<file path="src/rtl/mem_access_pkg.sv">
// Shared encodings, FSM state type and request legality check for the
// MEM-stage load/store front end.
package mem_access_pkg;

  localparam int MEM_AW = 28;
  localparam int DATA_W = 32;

  localparam logic [1:0] SZ_BYTE    = 2'b00;
  localparam logic [1:0] SZ_HALF    = 2'b01;
  localparam logic [1:0] SZ_WORD    = 2'b10;
  localparam logic [1:0] SZ_ILLEGAL = 2'b11;

  typedef enum logic [2:0] {
    ST_IDLE  = 3'd0,
    ST_READ  = 3'd1,
    ST_MERGE = 3'd2,
    ST_WRITE = 3'd3,
    ST_RESP  = 3'd4
  } ma_state_t;

  // A request is rejected for an illegal size, a misaligned half/word, or an
  // address outside the 1 GiB window that the 28-bit word address can reach.
  function automatic logic req_is_bad(input logic [1:0] size,
                                      input logic [1:0] addr_hi,
                                      input logic [1:0] addr_lo);
    logic bad;
    bad = (addr_hi != 2'b00);
    case (size)
      SZ_BYTE: bad = bad;
      SZ_HALF: bad = bad | addr_lo[0];
      SZ_WORD: bad = bad | (addr_lo != 2'b00);
      default: bad = 1'b1;
    endcase
    return bad;
  endfunction

endpackage

</file>
<file path="src/rtl/mem_lane_align.sv">
// Byte-lane steering: extracts and extends sub-word load data, and merges
// sub-word store data into a previously read word.
module mem_lane_align
  import mem_access_pkg::*;
(
  input  logic [DATA_W-1:0] ld_word,
  input  logic [DATA_W-1:0] old_word,
  input  logic [DATA_W-1:0] wdata,
  input  logic [1:0]        addr_lo,
  input  logic [1:0]        size,
  input  logic              is_unsigned,
  output logic [DATA_W-1:0] ld_data,
  output logic [DATA_W-1:0] st_word
);

  logic [7:0]  byte_v;
  logic [15:0] half_v;
  logic        sign_b;
  logic        sign_h;

  // Load path: pick the addressed lane and sign/zero extend it.
  always_comb begin
    byte_v  = ld_word[{addr_lo, 3'b000} +: 8];
    half_v  = addr_lo[1] ? ld_word[31:16] : ld_word[15:0];
    sign_b  = ~is_unsigned & byte_v[7];
    sign_h  = ~is_unsigned & half_v[15];
    ld_data = '0;
    case (size)
      SZ_BYTE: ld_data = {{24{sign_b}}, byte_v};
      SZ_HALF: ld_data = {{16{sign_h}}, half_v};
      SZ_WORD: ld_data = ld_word;
      default: ld_data = '0;
    endcase
  end

  // Store path: overwrite only the addressed lane of the old word.
  always_comb begin
    st_word = old_word;
    case (size)
      SZ_BYTE: st_word[{addr_lo, 3'b000} +: 8] = wdata[7:0];
      SZ_HALF: begin
        if (addr_lo[1]) st_word[31:16] = wdata[15:0];
        else            st_word[15:0]  = wdata[15:0];
      end
      SZ_WORD: st_word = wdata;
      default: st_word = old_word;
    endcase
  end

endmodule

</file>
<file path="src/rtl/mem_access_unit.sv">
// Load/store front end: one byte-addressed request at a time, converted to
// word-addressed rd/wr strobes, read-modify-write for sub-word stores and a
// one-cycle response pulse.
//
// Request handshake: a request transfers on the rising edge where
// req_valid && req_ready are both 1. req_ready is high only in IDLE and low
// while rst_n is low. req_valid may be held high; it is ignored outside IDLE.
// The response has no back-pressure: rsp_valid is high for exactly one cycle.
module mem_access_unit
  import mem_access_pkg::*;
#(
  parameter int RD_WAIT = 1,
  parameter int WR_HOLD = 1
) (
  input  logic              clk,
  input  logic              rst_n,
  input  logic              req_valid,
  output logic              req_ready,
  input  logic              req_we,
  input  logic [1:0]        req_size,
  input  logic              req_unsigned,
  input  logic [31:0]       req_addr,
  input  logic [31:0]       req_wdata,
  output logic              rsp_valid,
  output logic [31:0]       rsp_rdata,
  output logic              rsp_err,
  output logic [MEM_AW-1:0] mem_address,
  output logic [DATA_W-1:0] mem_data,
  output logic              mem_wr,
  output logic              mem_rd,
  output logic              mem_rst,
  input  logic [DATA_W-1:0] mem_rdata,
  output logic [2:0]        dbg_state
);

  localparam int WAIT_MAX = (RD_WAIT > WR_HOLD) ? RD_WAIT : WR_HOLD;
  localparam int CNT_W    = $clog2(WAIT_MAX + 1);
  localparam logic [CNT_W-1:0] RD_LOAD = CNT_W'(RD_WAIT - 1);
  localparam logic [CNT_W-1:0] WR_LOAD = CNT_W'(WR_HOLD - 1);

  ma_state_t         state_q, state_d;
  logic [CNT_W-1:0]  cnt_q, cnt_d;
  logic              we_q, we_d;
  logic [1:0]        size_q, size_d;
  logic              uns_q, uns_d;
  logic [1:0]        addr_lo_q, addr_lo_d;
  logic [31:0]       wdata_q, wdata_d;
  logic [31:0]       rd_word_q, rd_word_d;
  logic [MEM_AW-1:0] mem_address_q, mem_address_d;
  logic [DATA_W-1:0] mem_data_q, mem_data_d;
  logic              mem_rd_q, mem_rd_d;
  logic              mem_wr_q, mem_wr_d;
  logic              rsp_valid_q, rsp_valid_d;
  logic [31:0]       rsp_rdata_q, rsp_rdata_d;
  logic              rsp_err_q, rsp_err_d;

  logic [31:0]       ld_data;
  logic [31:0]       st_word;

  mem_lane_align u_align (
    .ld_word     (mem_rdata),
    .old_word    (rd_word_q),
    .wdata       (wdata_q),
    .addr_lo     (addr_lo_q),
    .size        (size_q),
    .is_unsigned (uns_q),
    .ld_data     (ld_data),
    .st_word     (st_word)
  );

  // Next-state and next-output logic; strobes follow the next state so they
  // are registered and glitch-free.
  always_comb begin
    state_d       = state_q;
    cnt_d         = cnt_q;
    we_d          = we_q;
    size_d        = size_q;
    uns_d         = uns_q;
    addr_lo_d     = addr_lo_q;
    wdata_d       = wdata_q;
    rd_word_d     = rd_word_q;
    mem_address_d = mem_address_q;
    mem_data_d    = mem_data_q;
    rsp_valid_d   = 1'b0;
    rsp_err_d     = 1'b0;
    rsp_rdata_d   = '0;

    case (state_q)
      ST_IDLE: begin
        if (req_valid) begin
          we_d      = req_we;
          size_d    = req_size;
          uns_d     = req_unsigned;
          addr_lo_d = req_addr[1:0];
          wdata_d   = req_wdata;
          if (req_is_bad(req_size, req_addr[31:30], req_addr[1:0])) begin
            state_d     = ST_RESP;
            rsp_valid_d = 1'b1;
            rsp_err_d   = 1'b1;
          end else begin
            mem_address_d = req_addr[29:2];
            if (req_we && (req_size == SZ_WORD)) begin
              mem_data_d = req_wdata;
              state_d    = ST_WRITE;
              cnt_d      = WR_LOAD;
            end else begin
              state_d = ST_READ;
              cnt_d   = RD_LOAD;
            end
          end
        end
      end
      ST_READ: begin
        if (cnt_q == '0) begin
          if (we_q) begin
            rd_word_d = mem_rdata;
            state_d   = ST_MERGE;
          end else begin
            rsp_rdata_d = ld_data;
            rsp_valid_d = 1'b1;
            state_d     = ST_RESP;
          end
        end else begin
          cnt_d = cnt_q - CNT_W'(1);
        end
      end
      ST_MERGE: begin
        mem_data_d = st_word;
        state_d    = ST_WRITE;
        cnt_d      = WR_LOAD;
      end
      ST_WRITE: begin
        if (cnt_q == '0) begin
          rsp_valid_d = 1'b1;
          state_d     = ST_RESP;
        end else begin
          cnt_d = cnt_q - CNT_W'(1);
        end
      end
      ST_RESP: state_d = ST_IDLE;
      default: state_d = ST_IDLE;
    endcase

    mem_rd_d = (state_d == ST_READ);
    mem_wr_d = (state_d == ST_WRITE);
  end

  // All state and outputs; async reset drops strobes immediately.
  always_ff @(posedge clk or negedge rst_n) begin
    if (!rst_n) begin
      state_q       <= ST_IDLE;
      cnt_q         <= '0;
      we_q          <= 1'b0;
      size_q        <= SZ_BYTE;
      uns_q         <= 1'b0;
      addr_lo_q     <= 2'b00;
      wdata_q       <= '0;
      rd_word_q     <= '0;
      mem_address_q <= '0;
      mem_data_q    <= '0;
      mem_rd_q      <= 1'b0;
      mem_wr_q      <= 1'b0;
      rsp_valid_q   <= 1'b0;
      rsp_rdata_q   <= '0;
      rsp_err_q     <= 1'b0;
    end else begin
      state_q       <= state_d;
      cnt_q         <= cnt_d;
      we_q          <= we_d;
      size_q        <= size_d;
      uns_q         <= uns_d;
      addr_lo_q     <= addr_lo_d;
      wdata_q       <= wdata_d;
      rd_word_q     <= rd_word_d;
      mem_address_q <= mem_address_d;
      mem_data_q    <= mem_data_d;
      mem_rd_q      <= mem_rd_d;
      mem_wr_q      <= mem_wr_d;
      rsp_valid_q   <= rsp_valid_d;
      rsp_rdata_q   <= rsp_rdata_d;
      rsp_err_q     <= rsp_err_d;
    end
  end

  assign req_ready   = rst_n & (state_q == ST_IDLE);
  assign mem_rst     = ~rst_n;
  assign mem_address = mem_address_q;
  assign mem_data    = mem_data_q;
  assign mem_rd      = mem_rd_q;
  assign mem_wr      = mem_wr_q;
  assign rsp_valid   = rsp_valid_q;
  assign rsp_rdata   = rsp_rdata_q;
  assign rsp_err     = rsp_err_q;
  assign dbg_state   = state_q;

endmodule
</file>
<file path="config.mk">
export PLATFORM = asap7
export DESIGN_NAME = mem_access_unit
export DESIGN_NICKNAME = d
export VERILOG_FILES = /design/src/rtl/mem_access_pkg.sv /design/src/rtl/mem_lane_align.sv /design/src/rtl/mem_access_unit.sv
export SDC_FILE = /design/constraint.sdc
export NUM_CORES = 1
export LEC_CHECK = 0
export BUFFER_PORTS_ARGS = -buffer_cell BUFx2_ASAP7_75t_R
export CAP_MARGIN = 30
export CELL_PAD_IN_SITES_DETAIL_PLACEMENT = 1
export CELL_PAD_IN_SITES_GLOBAL_PLACEMENT = 2
export CORE_ASPECT_RATIO = 0.8
export CORE_MARGIN = 1
export CORE_UTILIZATION = 40
export CORNER = BC
export DETAILED_ROUTE_END_ITERATION = 6
export PLACE_DENSITY = 0.95
export SYNTH_ARGS = -nofsm -noshare
export SYNTH_HDL_FRONTEND = slang
export SYNTH_SLANG_ARGS = --single-unit
export TNS_END_PERCENT = 30
</file>
<file path="constraint.sdc">
# times in ps, capacitances in fF
create_clock -name clk -period 413 [get_ports clk]
set_input_delay 82.6 -clock clk [delete_from_list [all_inputs] [get_ports clk]]
set_output_delay 82.6 -clock clk [all_outputs]
set_load 2 [all_outputs]
</file>
<file path="asap7_excerpts/config.mk">
# From asap7/config.mk (excerpt)
# A value set with ?= is a default, which the design's own settings replace.
export DONT_USE_CELLS          = *x1p*_ASAP7* *xp*_ASAP7*
export DONT_USE_CELLS          += SDF* ICG*
export PLACE_DENSITY ?= 0.60
export MIN_ROUTING_LAYER       ?= M2
export MIN_CLK_ROUTING_LAYER   ?= M4
export MAX_ROUTING_LAYER       ?= M7
</file>
<file path="asap7_excerpts/tech.lef">
# From asap7/lef/asap7_tech_1x_201209.lef (excerpt)
LAYER M2
  TYPE ROUTING ;
  DIRECTION HORIZONTAL ;
  WIDTH 0.018 ;
  PITCH 0.045 0.036 ;
END M2
LAYER M3
  TYPE ROUTING ;
  DIRECTION VERTICAL ;
  PITCH 0.036 ;
  WIDTH 0.018 ;
END M3
LAYER M4
  TYPE ROUTING ;
  DIRECTION HORIZONTAL ;
  PITCH 0.048 ;
  WIDTH 0.024 ;
END M4
LAYER M5
  TYPE ROUTING ;
  DIRECTION VERTICAL ;
  PITCH 0.048 ;
  WIDTH 0.024 ;
END M5
LAYER M6
  TYPE ROUTING ;
  DIRECTION HORIZONTAL ;
  PITCH 0.064 ;
  WIDTH 0.032 ;
END M6
LAYER M7
  TYPE ROUTING ;
  DIRECTION VERTICAL ;
  PITCH 0.064 ;
  WIDTH 0.032 ;
  TYPE ROUTING ;
  DIRECTION VERTICAL ;
END M7
# From asap7/lef/asap7sc7p5t_28_R_1x_220121a.lef (excerpt)
SITE asap7sc7p5t
  CLASS CORE ;
  SIZE 0.054 BY 0.270 ;
END asap7sc7p5t
</file>
<file path="asap7_excerpts/setRC.tcl">
# From asap7/setRC.tcl (excerpt)
# Resistance in kohm and capacitance in fF, per um of wire. Final timing uses extracted values instead.
set_layer_rc -layer M2 -resistance 4.62311E-02 -capacitance 1.84542E-01
set_layer_rc -layer M3 -resistance 3.63251E-02 -capacitance 1.53955E-01
set_layer_rc -layer M4 -resistance 2.03083E-02 -capacitance 1.89434E-01
set_layer_rc -layer M5 -resistance 1.93005E-02 -capacitance 1.71593E-01
set_layer_rc -layer M6 -resistance 1.18619E-02 -capacitance 1.76146E-01
set_layer_rc -layer M7 -resistance 1.25311E-02 -capacitance 1.47030E-01
set_wire_rc -signal -resistance 3.23151E-02 -capacitance 1.73323E-01
set_wire_rc -clock -resistance 5.13971E-02 -capacitance 1.44549E-01
</file>
<file path="asap7_excerpts/cells.lib">
/* Excerpt of the cell library that the flow read, with its values unchanged. Cells: for some kinds
   of gate, the type with the most instances after synthesis (run 1). It also covers part of the
   worst setup path after layout (run 1). Delay tables are given for some arcs of that path. Of an
   arc's conditions, only those that set its delay on the path are kept. All files have the units
   and conditions of the first. Everything else is left out. */
/* asap7/lib/NLDM/asap7sc7p5t_AO_RVT_FF_nldm_211120.lib.gz */
library (asap7sc7p5t_AO_RVT_FF_nldm_211120) {
  delay_model : table_lookup;
  capacitive_load_unit (1,ff);
  leakage_power_unit : "1pW";
  time_unit : "1ps";
  voltage_unit : "1V";
  nom_temperature : 0;
  nom_voltage : 0.77;
  operating_conditions (PVT_0P77V_0C) {
    process : 1;
    temperature : 0;
    voltage : 0.77;
  }
  lu_table_template (delay_template_7x7_x1) {
    variable_1 : input_net_transition;
    variable_2 : total_output_net_capacitance;
  }
  cell (AO221x1_ASAP7_75t_R) {
    area : 0.1458;
    pin (Y) {
      direction : output;
      function : "(A1 * A2) + (B1 * B2) + (C)";
      timing () {
        related_pin : "B1";
        timing_sense : positive_unate;
        timing_type : combinational;
        when : "(A1 * !A2 * B2 * !C)";
        cell_rise (delay_template_7x7_x1) {
          index_1 ("5, 10, 20, 40, 80, 160, 320");
          index_2 ("0.72, 1.44, 2.88, 5.76, 11.52, 23.04, 46.08");
          values ( \
            "16.9394, 19.5447, 24.0049, 31.9737, 47.2413, 77.4579, 137.771", \
            "18.2913, 20.8882, 25.3343, 33.3167, 48.5885, 78.8107, 139.13", \
            "21.0983, 23.6875, 28.1323, 36.1227, 51.4039, 81.6317, 141.958", \
            "25.1362, 27.7753, 32.3348, 40.4466, 55.7583, 85.9857, 146.376", \
            "30.5283, 33.296, 37.9078, 46.0551, 61.5036, 91.8701, 152.227", \
            "37.722, 40.7389, 45.5452, 53.7971, 69.2089, 99.6078, 160.198", \
            "46.935, 50.4479, 55.7358, 64.2984, 79.8425, 110.167, 170.642" \
          );
        }
      }
    }
    pin (A1) {
      direction : input;
      capacitance : 0.524398;
    }
    pin (A2) {
      direction : input;
      capacitance : 0.490212;
    }
    pin (B1) {
      direction : input;
      capacitance : 0.570435;
    }
    pin (B2) {
      direction : input;
      capacitance : 0.537586;
    }
    pin (C) {
      direction : input;
      capacitance : 0.534412;
    }
  }
}
/* asap7/lib/NLDM/asap7sc7p5t_INVBUF_RVT_FF_nldm_220122.lib.gz */
library (asap7sc7p5t_INVBUF_RVT_FF_nldm_211120) {
  cell (INVx1_ASAP7_75t_R) {
    area : 0.04374;
    leakage_power () {
      value : 32.6162;
    }
    pin (Y) {
      direction : output;
      function : "!A";
    }
    pin (A) {
      direction : input;
      capacitance : 0.683716;
    }
  }
}
/* asap7/lib/NLDM/asap7sc7p5t_SIMPLE_RVT_FF_nldm_211120.lib.gz */
library (asap7sc7p5t_SIMPLE_RVT_FF_nldm_250407) {
  lu_table_template (delay_template_7x7) {
    variable_1 : input_net_transition;
    variable_2 : total_output_net_capacitance;
  }
  cell (NAND2x1_ASAP7_75t_R) {
    area : 0.08748;
    pin (Y) {
      direction : output;
      function : "(!A) + (!B)";
      timing () {
        related_pin : "A";
        timing_sense : negative_unate;
        timing_type : combinational;
        cell_rise (delay_template_7x7) {
          index_1 ("5, 10, 20, 40, 80, 160, 320");
          index_2 ("0.72, 1.44, 2.88, 5.76, 11.52, 23.04, 46.08");
          values ( \
            "7.75494, 9.7572, 13.6493, 21.2951, 36.4812, 66.7706, 127.311", \
            "9.39398, 11.4082, 15.3268, 23.0008, 38.2052, 68.507, 129.047", \
            "12.2943, 14.6909, 18.764, 26.4519, 41.6977, 72.0438, 132.584", \
            "16.4925, 19.5726, 24.8797, 33.49, 48.736, 79.0879, 139.679", \
            "22.6271, 26.6672, 33.6571, 44.9163, 62.784, 93.2773, 153.858", \
            "31.9254, 37.2873, 46.4897, 61.2265, 84.8613, 121.191, 182.38", \
            "47.13, 54.009, 65.6682, 85.2453, 116.418, 164.373, 238.201" \
          );
        }
      }
    }
    pin (A) {
      direction : input;
      capacitance : 1.07898;
    }
    pin (B) {
      direction : input;
      capacitance : 1.08055;
    }
  }
  cell (NOR2x1_ASAP7_75t_R) {
    area : 0.08748;
    cell_leakage_power : 45.8729;
    leakage_power () {
      value : 45.8729;
    }
    pin (Y) {
      direction : output;
      function : "(!A * !B)";
    }
    pin (A) {
      direction : input;
      capacitance : 1.08944;
    }
    pin (B) {
      direction : input;
      capacitance : 1.10419;
    }
  }
}
/* asap7/lib/NLDM/asap7sc7p5t_SEQ_RVT_FF_nldm_220123.lib */
library (asap7sc7p5t_SEQ_RVT_FF_nldm_220123) {
  lu_table_template (delay_template_7x7) {
    variable_1 : input_net_transition;
    variable_2 : total_output_net_capacitance;
  }
  cell (DFFASRHQNx1_ASAP7_75t_R) {
    area : 0.37908;
    leakage_power () {
      value : 190.671;
    }
    pin (QN) {
      direction : output;
      function : "IQN";
      timing () {
        related_pin : "CLK";
        timing_sense : non_unate;
        timing_type : rising_edge;
        cell_fall (delay_template_7x7) {
          index_1 ("5, 10, 20, 40, 80, 160, 320");
          index_2 ("0.72, 1.44, 2.88, 5.76, 11.52, 23.04, 46.08");
          values ( \
            "36.5224, 40.4407, 46.7566, 56.3899, 71.9257, 99.6584, 153.253", \
            "38.0546, 41.9779, 48.2945, 57.9249, 73.4601, 101.169, 154.744", \
            "40.8568, 44.7739, 51.0991, 60.73, 76.2625, 103.966, 157.508", \
            "45.0069, 48.9207, 55.2367, 64.8754, 80.4174, 108.155, 161.747", \
            "50.5199, 54.4289, 60.7485, 70.3828, 85.9414, 113.695, 167.257", \
            "57.7569, 61.6462, 67.9493, 77.5765, 93.1119, 120.851, 174.49", \
            "66.8251, 70.6945, 76.9778, 86.5942, 102.135, 129.85, 183.41" \
          );
        }
      }
    }
    pin (CLK) {
      direction : input;
      capacitance : 0.503152;
    }
    pin (D) {
      direction : input;
      capacitance : 0.623429;
    }
    pin (RESETN) {
      direction : input;
      capacitance : 0.802909;
    }
    pin (SETN) {
      direction : input;
      capacitance : 1.16446;
    }
    ff (IQN,IQNN) {
      clear : "!SETN";
      clocked_on : "CLK";
      next_state : "!D";
      preset : "!RESETN";
    }
  }
}
</file>
# Use of the excerpt's cells after synthesis (run 1)
synth_cells_by_type:
  columns: ["cell", "n", "total_area_um2"]
  rows:
  - ["DFFASRHQNx1", 168, 63.685]
  - ["INVx1", 121, 5.293]
  - ["NOR2x1", 82, 7.173]
  - ["NAND2x1", 34, 2.974]
  - ["AO221x1", 18, 2.624]
  - ["types not in the excerpt (31)", 425, 43.842]
  - ["total", 848, 125.592]

# Worst setup path after layout (run 1), arc by arc
# Extracted parasitics: loads include the wires, and delays are computed at the effective capacitance, not at the whole load.
layout_launch:
  path_kind: "reg2reg"
  launch_clock_arrival_ps: 63.9
layout_arcs:
  columns: ["cell", "arc", "edges", "input_wire_delay_ps", "in_slew_ps", "load_cap_fF", "cell_delay_ps"]
  rows:
  - ["DFFASRHQNx1", "CLK->QN", "rise->fall", 0.0, 14.8, 15.84, 82.4]
  - ["INVx3", "A->Y", "fall->rise", 5.4, 95.9, 25.97, 52.3]
  - ["NAND2x1", "A->Y", "rise->fall", 1.2, 75.2, 8.47, 32.6]
  - ["NAND2x1", "A->Y", "fall->rise", 0.4, 62.4, 13.18, 59.9]
  - ["AO221x1", "A2->Y", "rise->rise", 0.8, 93.2, 0.86, 32.7]
  - ["AO221x1", "B1->Y", "rise->rise", 0.1, 11.8, 0.94, 19.6]
layout_capture:
  arrival_ps: 351.4
  t_required_ps: 461.1
  setup_slack_ps: 109.7

==> results of run 1 <==
-- logic make-up after synthesis --
| logic type | after synthesis | share of synthesized area, % |
|---|---|---|
| AO/OA/AOI/OAI | 270 | 24.5 |
| other | 1 | 0.0348 |
| flip-flops | 168 | 50.7 |
| AND/OR/NAND/NOR | 220 | 15.6 |
| buffers and inverters | 189 | 9.14 |
-- area by class of cell --
type	instances	area (µm²)
clock buffer	23	4.23
clock inverter	9	0.773
fill	2100	158
inverter	129	5.80
multi-input combinational	490	50.4
sequential	168	63.7
tap	116	3.38
tie	168	7.35
timing repair buffer	213	16.2
-- synth_stat cells (6+ instances only) --
cell,count,area (µm²)
OAI22x1,14,2.04
OA21x2,71,7.25
OR3x1,27,2.36
AND3x1,30,2.62
DFFASRHQNx1,168,63.7
AO21x1,80,7.00
AO221x1,18,2.62
AO222x2,15,2.62
OA211x2,33,3.85
BUFx2,39,2.84
BUFx6f,7,1.02
NAND2x1,34,2.97
INVx1,121,5.29
BUFx3,9,0.787
AND4x1,6,0.612
AND2x2,24,2.10
NOR2x1,82,7.17
AOI21x1,20,2.33
-- layout by cell type (no fill, tap or decap), types with 3 or more instances in the layout --
| master | instances |
|---|---|
| AND2x2 | 24 |
| AND3x1 | 30 |
| AND4x1 | 4 |
| AO211x2 | 3 |
| AO21x1 | 80 |
| AO221x1 | 18 |
| AO222x2 | 15 |
| AO32x1 | 4 |
| AOI211x1 | 3 |
| AOI21x1 | 20 |
| BUFx10 | 16 |
| BUFx2 | 205 |
| BUFx3 | 6 |
| BUFx6f | 4 |
| DFFASRHQNx1 | 168 |
| INVx1 | 121 |
| INVx2 | 5 |
| INVx3 | 7 |
| INVx5 | 3 |
| NAND2x1 | 34 |
| NOR2x1 | 82 |
| OA211x2 | 33 |
| OA21x2 | 71 |
| OA22x2 | 4 |
| OAI21x1 | 3 |
| OAI22x1 | 14 |
| OR2x2 | 5 |
| OR3x1 | 27 |
| OR3x2 | 4 |
| OR4x1 | 5 |
| TIEHIx1 | 168 |
-- metrics by stage --
| stage | instance area (µm²) | cells | hold slack (ps) |
|---|---|---|---|
| 2_1_floorplan | 133 | 1015 | 36.9 |
| 3_3_place_gp | 146 | 1283 | 38.4 |
| 3_5_place_dp | 146 | 1283 | 38.7 |
| 4_1_cts | 151 | 1315 | 29.6 |
| 5_1_grt | 152 | 1316 | 27.3 |
| 6_report | 152 | 1316 | 28.9 |
-- worst max-delay path: cells and delay by family (launching register included) --
family | cells | cell delay (ps)
AND/OR/NAND/NOR | 2 | 93
buffers and inverters | 1 | 52
AO/OA/AOI/OAI | 2 | 52
flip-flops | 1 | 82
-- per-layer routing --
metal | vias up | routed length, µm
M5 | 0 | 123
M3 | 818 | 1530
M4 | 133 | 422
M1 | 3384 | -
M2 | 5379 | 1360
M7 | - | 0
M6 | 0 | 0
-- sequential cells by signal, indices dropped and copies added (netlist names), 2 cells and up --
| register | count |
|---|---|
| size_q | 2 |
| dbg_state | 2 |
| wdata_q | 32 |
| mem_address | 28 |
| rd_word_q | 32 |
| mem_data | 32 |
| rsp_rdata | 32 |
| addr_lo_q | 2 |
-- final timing paths --
check | startpoint | endpoint | slack, ps | cells after the start
worst max register to register | size_q[1] | mem_data[15] | 110 | 5
worst min register to register | mem_data[20] | mem_data[20] | 38 | 1
max in group asynchronous | rst_n | wdata_q[12] | 245 | 3
worst max-delay path | size_q[1] | mem_data[15] | 110 | 5
min in group clk | mem_rdata[3] | rd_word_q[3] | 32 | 2
worst min-delay path | rst_n | mem_address[0] | 29 | 1
-- power by group through the flow --
stage / Sequential [W] / Combinational [W] / Clock, W
2_1_floorplan: 0.00114 / 0.00122 / 0
3_3_place_gp: 0.00124 / 0.00141 / 0
3_5_place_dp: 0.00124 / 0.00143 / 0
4_1_cts: 0.00122 / 0.00143 / 0.000544
5_1_grt: 0.00124 / 0.00150 / 0.000561
6_report: 0.00123 / 0.00144 / 0.000540
==> results by group, run 1 <==
Clock network
  • H-tree Lvls: 4
  • Bufs on Longest Clock Path: 2
  • Total CTS buffers: 17
  • CTS clk-pin slew, worst paths: 15 ps
  • # resized after CTS: 0
  • Worst-Skew Late Latency: 64 ps
  • CTS Root Cell: BUFx4
  • Hold-fix buffer count after cts: 0
  • TritonCTS clock tree: built
  • Post-CTS Setup Inserts: 0
  • Clock sink total: 168

Power
  • Internal portion of total power: 0.00196 W
  • Power spent charging and discharging nets: 0.00124 W
  • Sequential power share: 38.3%
  • Fraction of power consumed by combinational cells: 44.9%
  • Power after layout: 0.00320 W
  • Switching part of the total power: 38.8%
  • Standby leakage power: 72.3 nW
  • Pwr dens: 21100 mW/mm²
  • Maximum VDD drop: 5.23 mV
  • Clock power share: 16.9%

Yosys
  • Average cell area after synthesis: 0.148 µm²
  • Gate count of the mapped netlist: 848
  • Synth Warn #: 1
  • Most used flip-flop cell after synthesis: DFFASRHQNx1
  • Unique masters post-synth: 36
  • Yosys reg bits: 168
  • Summed instance area of the synthesized netlist: 126 µm²
  • Share of flip-flops with an asynchronous set or reset: 100%
  • Share of the yosys chip area belonging to registers: 50.7%

GRT
  • GRT M2 Usage: 27.0%
  • Overall global routing resource usage: 10.5%
  • Most used routing layer: M2
  • Maximum number of pins on one net before global-route repair: 132
  • Vias in the first global route: 8860
  • M3 usage: 18.9%
  • M4 demand-to-capacity share in global routing: 3.20%
  • Wire length of the first global-routing pass: 5120 µm
  • GRT Residual Overflow: 0

Critical path
  • CP max stage delay: 82 ps
  • Cell with the largest stage delay on the worst path: DFFASRHQNx1
  • Data required time of the critical path: 461 ps
  • Type of the worst setup path: flip-flop to flip-flop
  • Maximum fanout along the worst path: 31
  • Crit path cell chain: INVx3 > NAND2x1 > NAND2x1 > AO221x1 > AO221x1
  • Startpoint kind of the worst setup timing path: flip-flop
  • Critical Path AT: 351 ps
  • Endpoint class of the critical path: flip-flop

Floorplanning
  • Floorplan core area: 310 µm²
  • Number of placement rows: 58
  • Initial Util: 40.6%
  • Floorplan die height: 17.8 µm
  • Width of the chip: 21.8 µm
  • Number of I/O pins: 204
  • Die footprint: 389 µm²

Timing
  • Clock period minus worst slack: 303 ps
  • Relative slew slack: 45.1%
  • Worst clock skew: 4.01 ps
  • Achievable clock frequency: 3.30 GHz
  • Fin crit share: 73.4%
  • Worst path setup slack after routing: 110 ps
  • RSZ-0062 raised after global routing: false
  • Endpoints failing setup: 0
  • Worst-Margin Slew: 176 ps
  • Final setup TNS: 0 ps
  • Final Slew Violations: 0
  • Final-report hold violation count: 0

Drt
  • Routed via count divided by cell count: 7.38
  • Via total after detailed routing: 9714
  • Drt first-iter violations: 290
  • Drt wl/cell: 2.61 µm
  • Number of optimization iterations in the first detailed-route pass: 4
  • WL final: 3440 µm
  • DRC Markers: 0
  • Routed Antenna Nets: 0

Outcome
  • Outcome: finished, final reports clean

Placement
  • Worst setup timing slack at the placement stage: 121 ps
  • Estimated wirelength of the detail-placed design: 2550 µm
  • Routability Congestion: 0.564
  • Buffers on Ports: 203

Run
  • Max-cap violations: 0

Cells and area
  • # diodes: 0
  • Layout cell share with drive strength beyond 1: 34.8%
  • Core Util, Final: 49.0%
  • Number of nets in the finished design: 1290
  • Area Growth Syn to Fin: 20.9%

Worst hold path
  • Type of the worst min-delay path: input pin to async pin
No activity file was read; power rests on OpenSTA's default activity.
==> run 2: changes to the inputs <==
Settings changed: CORE_UTILIZATION 40 to 37, PLACE_DENSITY 0.95 to 0.9.
Clock period 413 ps to 280 ps, I/O delays scaled along.
==> run 2 against run 1 <==
Fmax up 27%. Final cell count grew 1.4%. Clock skew is 1.2 ps higher. First-iteration DRC count rose by 5.2%. Count of clock-buffer cells in the layout up 3. Die area rose by 7.3%. Final area increased by 1.1%. Sequential power grew 44%. Via count up 0.13%. Combinational power is 51% higher. Sequential share of layout area shrank 0.46 points. Critical path type unchanged.
==> results by group, run 2 (synthesized netlist as in run 1, its figures left out) <==
Outcome
  • Outcome: finished, final reports clean

Critical path
  • Critical Path AT: 288 ps (-64 ps)
  • Type of the worst setup path: flip-flop to flip-flop
  • Cell with the largest stage delay on the worst path: DFFASRHQNx1
  • CP max stage delay: 73 ps (-9 ps)
  • Reg-to-Reg Start: addr_lo_q[1]
  • Worst path top cell family by delay: flip-flops
  • Register-to-register setup slack: 41 ps (-68 ps)
  • Maximum fanout along the worst path: 16 (-48%)
  • Endpoint class of the critical path: flip-flop
  • Count of buffering cells on the critical path with inverters included: 1 (unchanged)
  • FF-to-FF path depth: 5 (unchanged)
  • Endpoint of the most critical register-to-register path: rsp_rdata[18]
  • Crit path cell chain: INVx3 > AO211x2 > AO21x1 > AND4x1 > OA21x2
  • Startpoint kind of the worst setup timing path: flip-flop
  • Data required time of the critical path: 329 ps (-132 ps)

Placement
  • Cell area after placement: 148 µm² (+0.86%)
  • Routability Congestion: 0.594 (+5.4%)
  • Estimated wirelength of the detail-placed design: 2620 µm (+2.5%)
  • Buffers on Ports: 203 (unchanged)

Floorplanning
  • Floorplan die height: 18.5 µm (+3.5%)
  • Number of placement rows: 60 (+3.4%)
  • Floorplan core area: 332 µm² (+7.4%)
  • Width of the chip: 22.6 µm (+3.6%)
  • Die footprint: 418 µm² (+7.3%)
  • Number of I/O pins: 204 (unchanged)
  • Initial Util: 37.8% (-2.8 points)

Clock network
  • CTS Root Cell: BUFx4
  • # resized after CTS: 0 (unchanged)
  • Bufs on Longest Clock Path: 2 (unchanged)
  • Post-CTS Setup Inserts: 0 (unchanged)
  • CTS clk-pin slew, worst paths: 15 ps (about the same)
  • Hold-fix buffer count after cts: 0 (unchanged)
  • Total CTS buffers: 17 (unchanged)
  • H-tree Lvls: 4 (unchanged)
  • Worst-Skew Late Latency: 65 ps (about the same)
  • Clock sink total: 168 (unchanged)
  • TritonCTS clock tree: built

Drt
  • Number of optimization iterations in the first detailed-route pass: 4 (unchanged)
  • Via total after detailed routing: 9727 (+0.13%)
  • Drt wl/cell: 2.61 µm (about the same)
  • WL final: 3490 µm (+1.4%)
  • DRC Markers: 0 (unchanged)
  • Drt first-iter violations: 305 (+5.2%)
  • Routed via count divided by cell count: 7.29 (-1.3%)
  • Routed Antenna Nets: 0 (unchanged)

Cells and area
  • Number of nets in the finished design: 1306 (+1.2%)
  • Area of the multi-input gates: 50.4 µm² (unchanged)
  • Final Cell Area: 153 µm² (+1.1%)
  • Sequential Area: 63.7 µm² (unchanged)
  • Layout cell share with drive strength beyond 1: 35.6% (+0.81 points)
  • Final-layout fill cell count: 2186 (+4.1%)
  • Area Growth Syn to Fin: 22.2%
  • Commonest non-fill, non-tap cells in the layout: BUFx2, DFFASRHQNx1, TIEHIx1
  • Most common cell after layout, fill and taps aside: BUFx2
  • # diodes: 0 (unchanged)

Timing
  • Final setup TNS: 0 ps (unchanged)
  • Fin crit share: 85.3% (+12 points)
  • Endpoints failing setup: 0 (unchanged)
  • Final Slew Violations: 0 (unchanged)
  • Relative slew slack: 56.7% (+12 points)
  • Achievable clock frequency: 4.19 GHz (+27%)
  • Clock period minus worst slack: 239 ps (-64.6 ps)
  • Final-report hold violation count: 0 (unchanged)
  • Worst clock skew: 5.16 ps (+1.15 ps)
  • Worst-Margin Slew: 139 ps (-37.1 ps)
  • RSZ-0062 raised after global routing: false

GRT
  • Overall global routing resource usage: 9.87% (-0.65 points)
  • Vias in the first global route: 8731 (-1.5%)
  • Maximum number of pins on one net before global-route repair: 129 (-2.3%)
  • Wire length of the first global-routing pass: 5090 µm (-0.62%)
  • GRT Residual Overflow: 0 (unchanged)

Run
  • Max-cap violations: 0 (unchanged)

Worst hold path
  • Type of the worst min-delay path: input pin to flip-flop
  • Hold Startpoint: req_we
  • Sink of the worst hold path: we_q
  • Cell count of the worst hold path: 2

Power
  • Maximum VDD drop: 11.4 mV (+120%)
  • Standby leakage power: 73.9 nW (+2.3%)
  • Pwr dens: 31100 mW/mm² (+47%)
-- run 2: final cells by class --
class                      instances  area share (%)
sequential                       168            41.5
tap                              120            2.28
clock inverter                     5           0.266
multi-input combinational        490            32.9
timing repair buffer             229            11.5
inverter                         129            3.78
clock buffer                      26            3.04
tie                              168            4.79
-- run 2: per-layer routing --
| layer | up-vias | track usage, % | routed length (µm) |
|---|---|---|---|
| M1 | 3415 | - | - |
| M2 | 5419 | 24.9 | 1360 |
| M3 | 747 | 17.3 | 1510 |
| M4 | 146 | 4.05 | 460 |
| M5 | 0 | 2.97 | 150 |
| M6 | 0 | 0 | 0 |
| M7 | - | 0 | 0 |
-- run 2: how the worst max path moves through the flow --
stage                            start         endpoint  slack (ps)  cells after the start
after CTS                 addr_lo_q[1]    rsp_rdata[18]          46                      5
after global routing      addr_lo_q[1]    rsp_rdata[18]          38                      5
final                     addr_lo_q[1]    rsp_rdata[18]          41                      5
after global placement     req_size[0]  mem_address[20]          45                      7
after floorplan            req_addr[1]  mem_address[10]          83                      7
after detailed placement   req_size[0]  mem_address[19]          39                      7
-- run 2: stage by stage --
| step | utilization (%) | std cells | hold slack, ps | power (W) | setup slack (ps) |
|---|---|---|---|---|---|
| finish | 46.2 | 1335 | 4.42 | 0.00477 | 41.3 |
| detailed placement | 44.4 | 1298 | 38.6 | 0.00396 | 39.3 |
| CTS | 46.0 | 1329 | 1.77 | 0.00477 | 45.8 |
| global placement | 44.4 | 1298 | 38.3 | 0.00393 | 44.5 |
| floorplan | - | 1015 | 36.9 | 0.00348 | 82.7 |
| global route | 46.2 | 1335 | 0.0868 | 0.00492 | 38.5 |
-- run 2: where the power goes --
group          switching [W]  internal (W)
registers           0.000368       0.00140
clock network       0.000347      0.000466
logic                0.00111       0.00107
total                0.00183       0.00294
==> run 3: changes to the inputs <==
Settings changed: CORE_UTILIZATION 37 to 40, PLACE_DENSITY 0.9 to 0.95.
Clock period 280 ps to 305 ps, I/O delays scaled along.
==> run 3 against run 2 <==
The run now ends with max-slew violations unresolved. Routed wire length down 1.1%. Non-clock buffer count down 5. Utilization up 3.1 points. Combinational power down 9%. Global-route usage is 0.76 points higher. Final area decreased by 0.68%. Via count fell by 0.58%. Final cell count decreased by 0.67%. Worst hold slack improved by 5.9 ps. Fmax fell by 5.2%. Count of clock-buffer cells in the layout down 4. Largest cell class unchanged.
==> results by group, run 3 (synthesized netlist as in run 1, its figures left out) <==
Clock network
  • CTS clk-pin slew, worst paths: 14 ps (about the same)
  • Clock sink total: 168 (unchanged)
  • H-tree Lvls: 4 (unchanged)
  • TritonCTS clock tree: built
  • Hold-fix buffer count after cts: 1 (+1)
  • Post-CTS Setup Inserts: 0 (unchanged)
  • Total CTS buffers: 17 (unchanged)
  • CTS Root Cell: BUFx4
  • Bufs on Longest Clock Path: 2 (unchanged)
  • Worst-Skew Late Latency: 64 ps (about the same)
  • # resized after CTS: 0 (unchanged)

Placement
  • Estimated wirelength of the detail-placed design: 2610 µm (-0.40%)
  • Worst setup timing slack at the placement stage: 54.8 ps (+15.4 ps)
  • Routability Congestion: 0.583 (-1.9%)
  • Buffers on Ports: 203 (unchanged)

Critical path
  • Data required time of the critical path: 359 ps (+30 ps)
  • Critical Path AT: 306 ps (+18 ps)
  • FF-to-FF path depth: 5 (unchanged)
  • Type of the worst setup path: flip-flop to flip-flop
  • Cell with the largest stage delay on the worst path: DFFASRHQNx1
  • CP max stage delay: 61 ps (-13 ps)
  • Startpoint kind of the worst setup timing path: flip-flop
  • Reg-to-Reg Start: rsp_valid
  • Endpoint of the most critical register-to-register path: mem_data[29]
  • Register-to-register setup slack: 53 ps (+12 ps)
  • Maximum fanout along the worst path: 17 (+1)
  • Crit path cell chain: INVx2 > OR3x2 > OA31x2 > INVx3 > OAI22x1
  • Worst setup path startpoint: rsp_valid
  • Critical path endpoint: mem_data[29]
  • Endpoint class of the critical path: flip-flop

Cells and area
  • Layout cell share with drive strength beyond 1: 35.3% (-0.27 points)
  • # diodes: 0 (unchanged)
  • Commonest non-fill, non-tap cells in the layout: BUFx2, DFFASRHQNx1, TIEHIx1
  • Number of nets in the finished design: 1301 (-0.38%)
  • Most common cell after layout, fill and taps aside: BUFx2
  • Area Growth Syn to Fin: 21.4%

Timing
  • Achievable clock frequency: 3.97 GHz (-5.2%)
  • Worst path setup slack after routing: 53.1 ps (+11.8 ps)
  • Fin crit share: 82.6% (-2.7 points)
  • RSZ-0062 raised after global routing: false
  • Clock period minus worst slack: 252 ps (+13.2 ps)
  • Worst clock skew: 3.85 ps (-1.31 ps)
  • Final-report hold violation count: 0 (unchanged)
  • Relative slew slack: -23.2% (-80 points)
  • Final setup TNS: 0 ps (unchanged)
  • Worst-Margin Slew: 394 ps (+256 ps)
  • Final Slew Violations: 66 (+66)
  • Endpoints failing setup: 0 (unchanged)

Drt
  • Number of optimization iterations in the first detailed-route pass: 4 (unchanged)
  • DRC Markers: 0 (unchanged)
  • Drt first-iter violations: 270 (-11%)
  • Routed via count divided by cell count: 7.29 (about the same)
  • Drt wl/cell: 2.60 µm (-0.39%)
  • WL final: 3450 µm (-1.1%)
  • Routed Antenna Nets: 0 (unchanged)
  • Via total after detailed routing: 9671 (-0.58%)

Floorplanning
  • Floorplan core area: 310 µm² (-6.9%)
  • Initial Util: 40.6% (+2.8 points)
  • Floorplan die height: 17.8 µm (-3.4%)
  • Number of I/O pins: 204 (unchanged)
  • Width of the chip: 21.8 µm (-3.5%)
  • Number of placement rows: 58 (-3.3%)
  • Die footprint: 389 µm² (-6.8%)

GRT
  • Most used routing layer: M2
  • M3 usage: 19.1% (+1.8 points)
  • M4 demand-to-capacity share in global routing: 3.74% (-0.31 points)
  • Overall global routing resource usage: 10.6% (+0.76 points)
  • GRT M2 Usage: 26.8% (+1.9 points)
  • Maximum number of pins on one net before global-route repair: 118 (-8.5%)
  • Vias in the first global route: 8912 (+2.1%)
  • GRT Residual Overflow: 0 (unchanged)
  • Wire length of the first global-routing pass: 5160 µm (+1.3%)

Power
  • Fraction of power consumed by combinational cells: 45.8% (about the same)
  • Standby leakage power: 72.8 nW (-1.5%)
  • Maximum VDD drop: 9.50 mV (-17%)
  • Internal portion of total power: 0.00266 W (-9.6%)
  • Sequential power share: 37.7% (+0.5 points)
  • Clock power share: 16.6% (-0.4 points)
  • Switching part of the total power: 38.9% (+0.56 points)
  • Pwr dens: 28500 mW/mm² (-8.2%)
  • Power spent charging and discharging nets: 0.00169 W (-7.4%)

Run
  • Max-cap violations: 0 (unchanged)

Outcome
  • Outcome: complete, but fails checks
  • Violated checks: max-slew violations

Worst hold path
  • Type of the worst min-delay path: input pin to flip-flop
-- run 3: cell count changes in the layout (fill, tap and decap cells not counted), sizes merged --
cell / previous run / this run
INV: 134 / 138
BUF: 255 / 246
-- run 3: cell type report --
class / instances / area [µm²]
Fill cell: 2090 / 157
Timing Repair Buffer: 224 / 16.9
Tap cell: 116 / 3.38
Clock inverter: 9 / 0.802
Multi-Input combinational cell: 490 / 50.4
Tie cell: 168 / 7.35
Sequential cell: 168 / 63.7
Inverter: 129 / 5.80
Clock buffer: 22 / 4.14
-- run 3: routing by layer --
layer	wire length (µm)	part of all wire, %
M3	1520	44
M4	455	13
M5	136	3.9
M2	1340	39
M7	0	0
M6	0	0
-- run 3: metrics by stage --
stage                     power (W)  std cells  utilization, %  instance area (µm²)  hold slack [ps]
after detailed placement    0.00362       1293            47.6                  147             38.6
after CTS                   0.00435       1325            49.2                  152            0.556
final                       0.00435       1326            49.3                  152             10.4
after floorplan             0.00320       1015               -                  133             36.9
after global routing        0.00449       1326            49.3                  152             6.94
after global placement      0.00360       1293            47.6                  147             38.3
-- run 3: worst min-delay path by stage --
stage	from	endpoint	slack, ps	cells past startpoint
finish	req_wdata[15]	wdata_q[15]	10	2
global placement	mem_data[20]	mem_data[20]	38	1
detailed placement	mem_data[17]	mem_data[17]	39	1
floorplan	mem_data[17]	mem_data[17]	37	1
global route	req_wdata[15]	wdata_q[15]	7	2
CTS	rst_n	mem_address[3]	0.6	2
-- run 3: power by group through the flow --
stage	Clock (W)	Combinational [W]	Sequential [W]
finish	0.000720	0.00199	0.00164
global route	0.000753	0.00208	0.00165
CTS	0.000729	0.00199	0.00163
detailed placement	0	0.00198	0.00165
global placement	0	0.00196	0.00165
floorplan	0	0.00165	0.00155
-- run 3: critical path: cells and delay by family (launching register included) --
kind | cells | cell delay [ps]
AND/OR/NAND/NOR | 1 | 44
AO/OA/AOI/OAI | 2 | 66
buffers and inverters | 2 | 47
flip-flops | 1 | 61
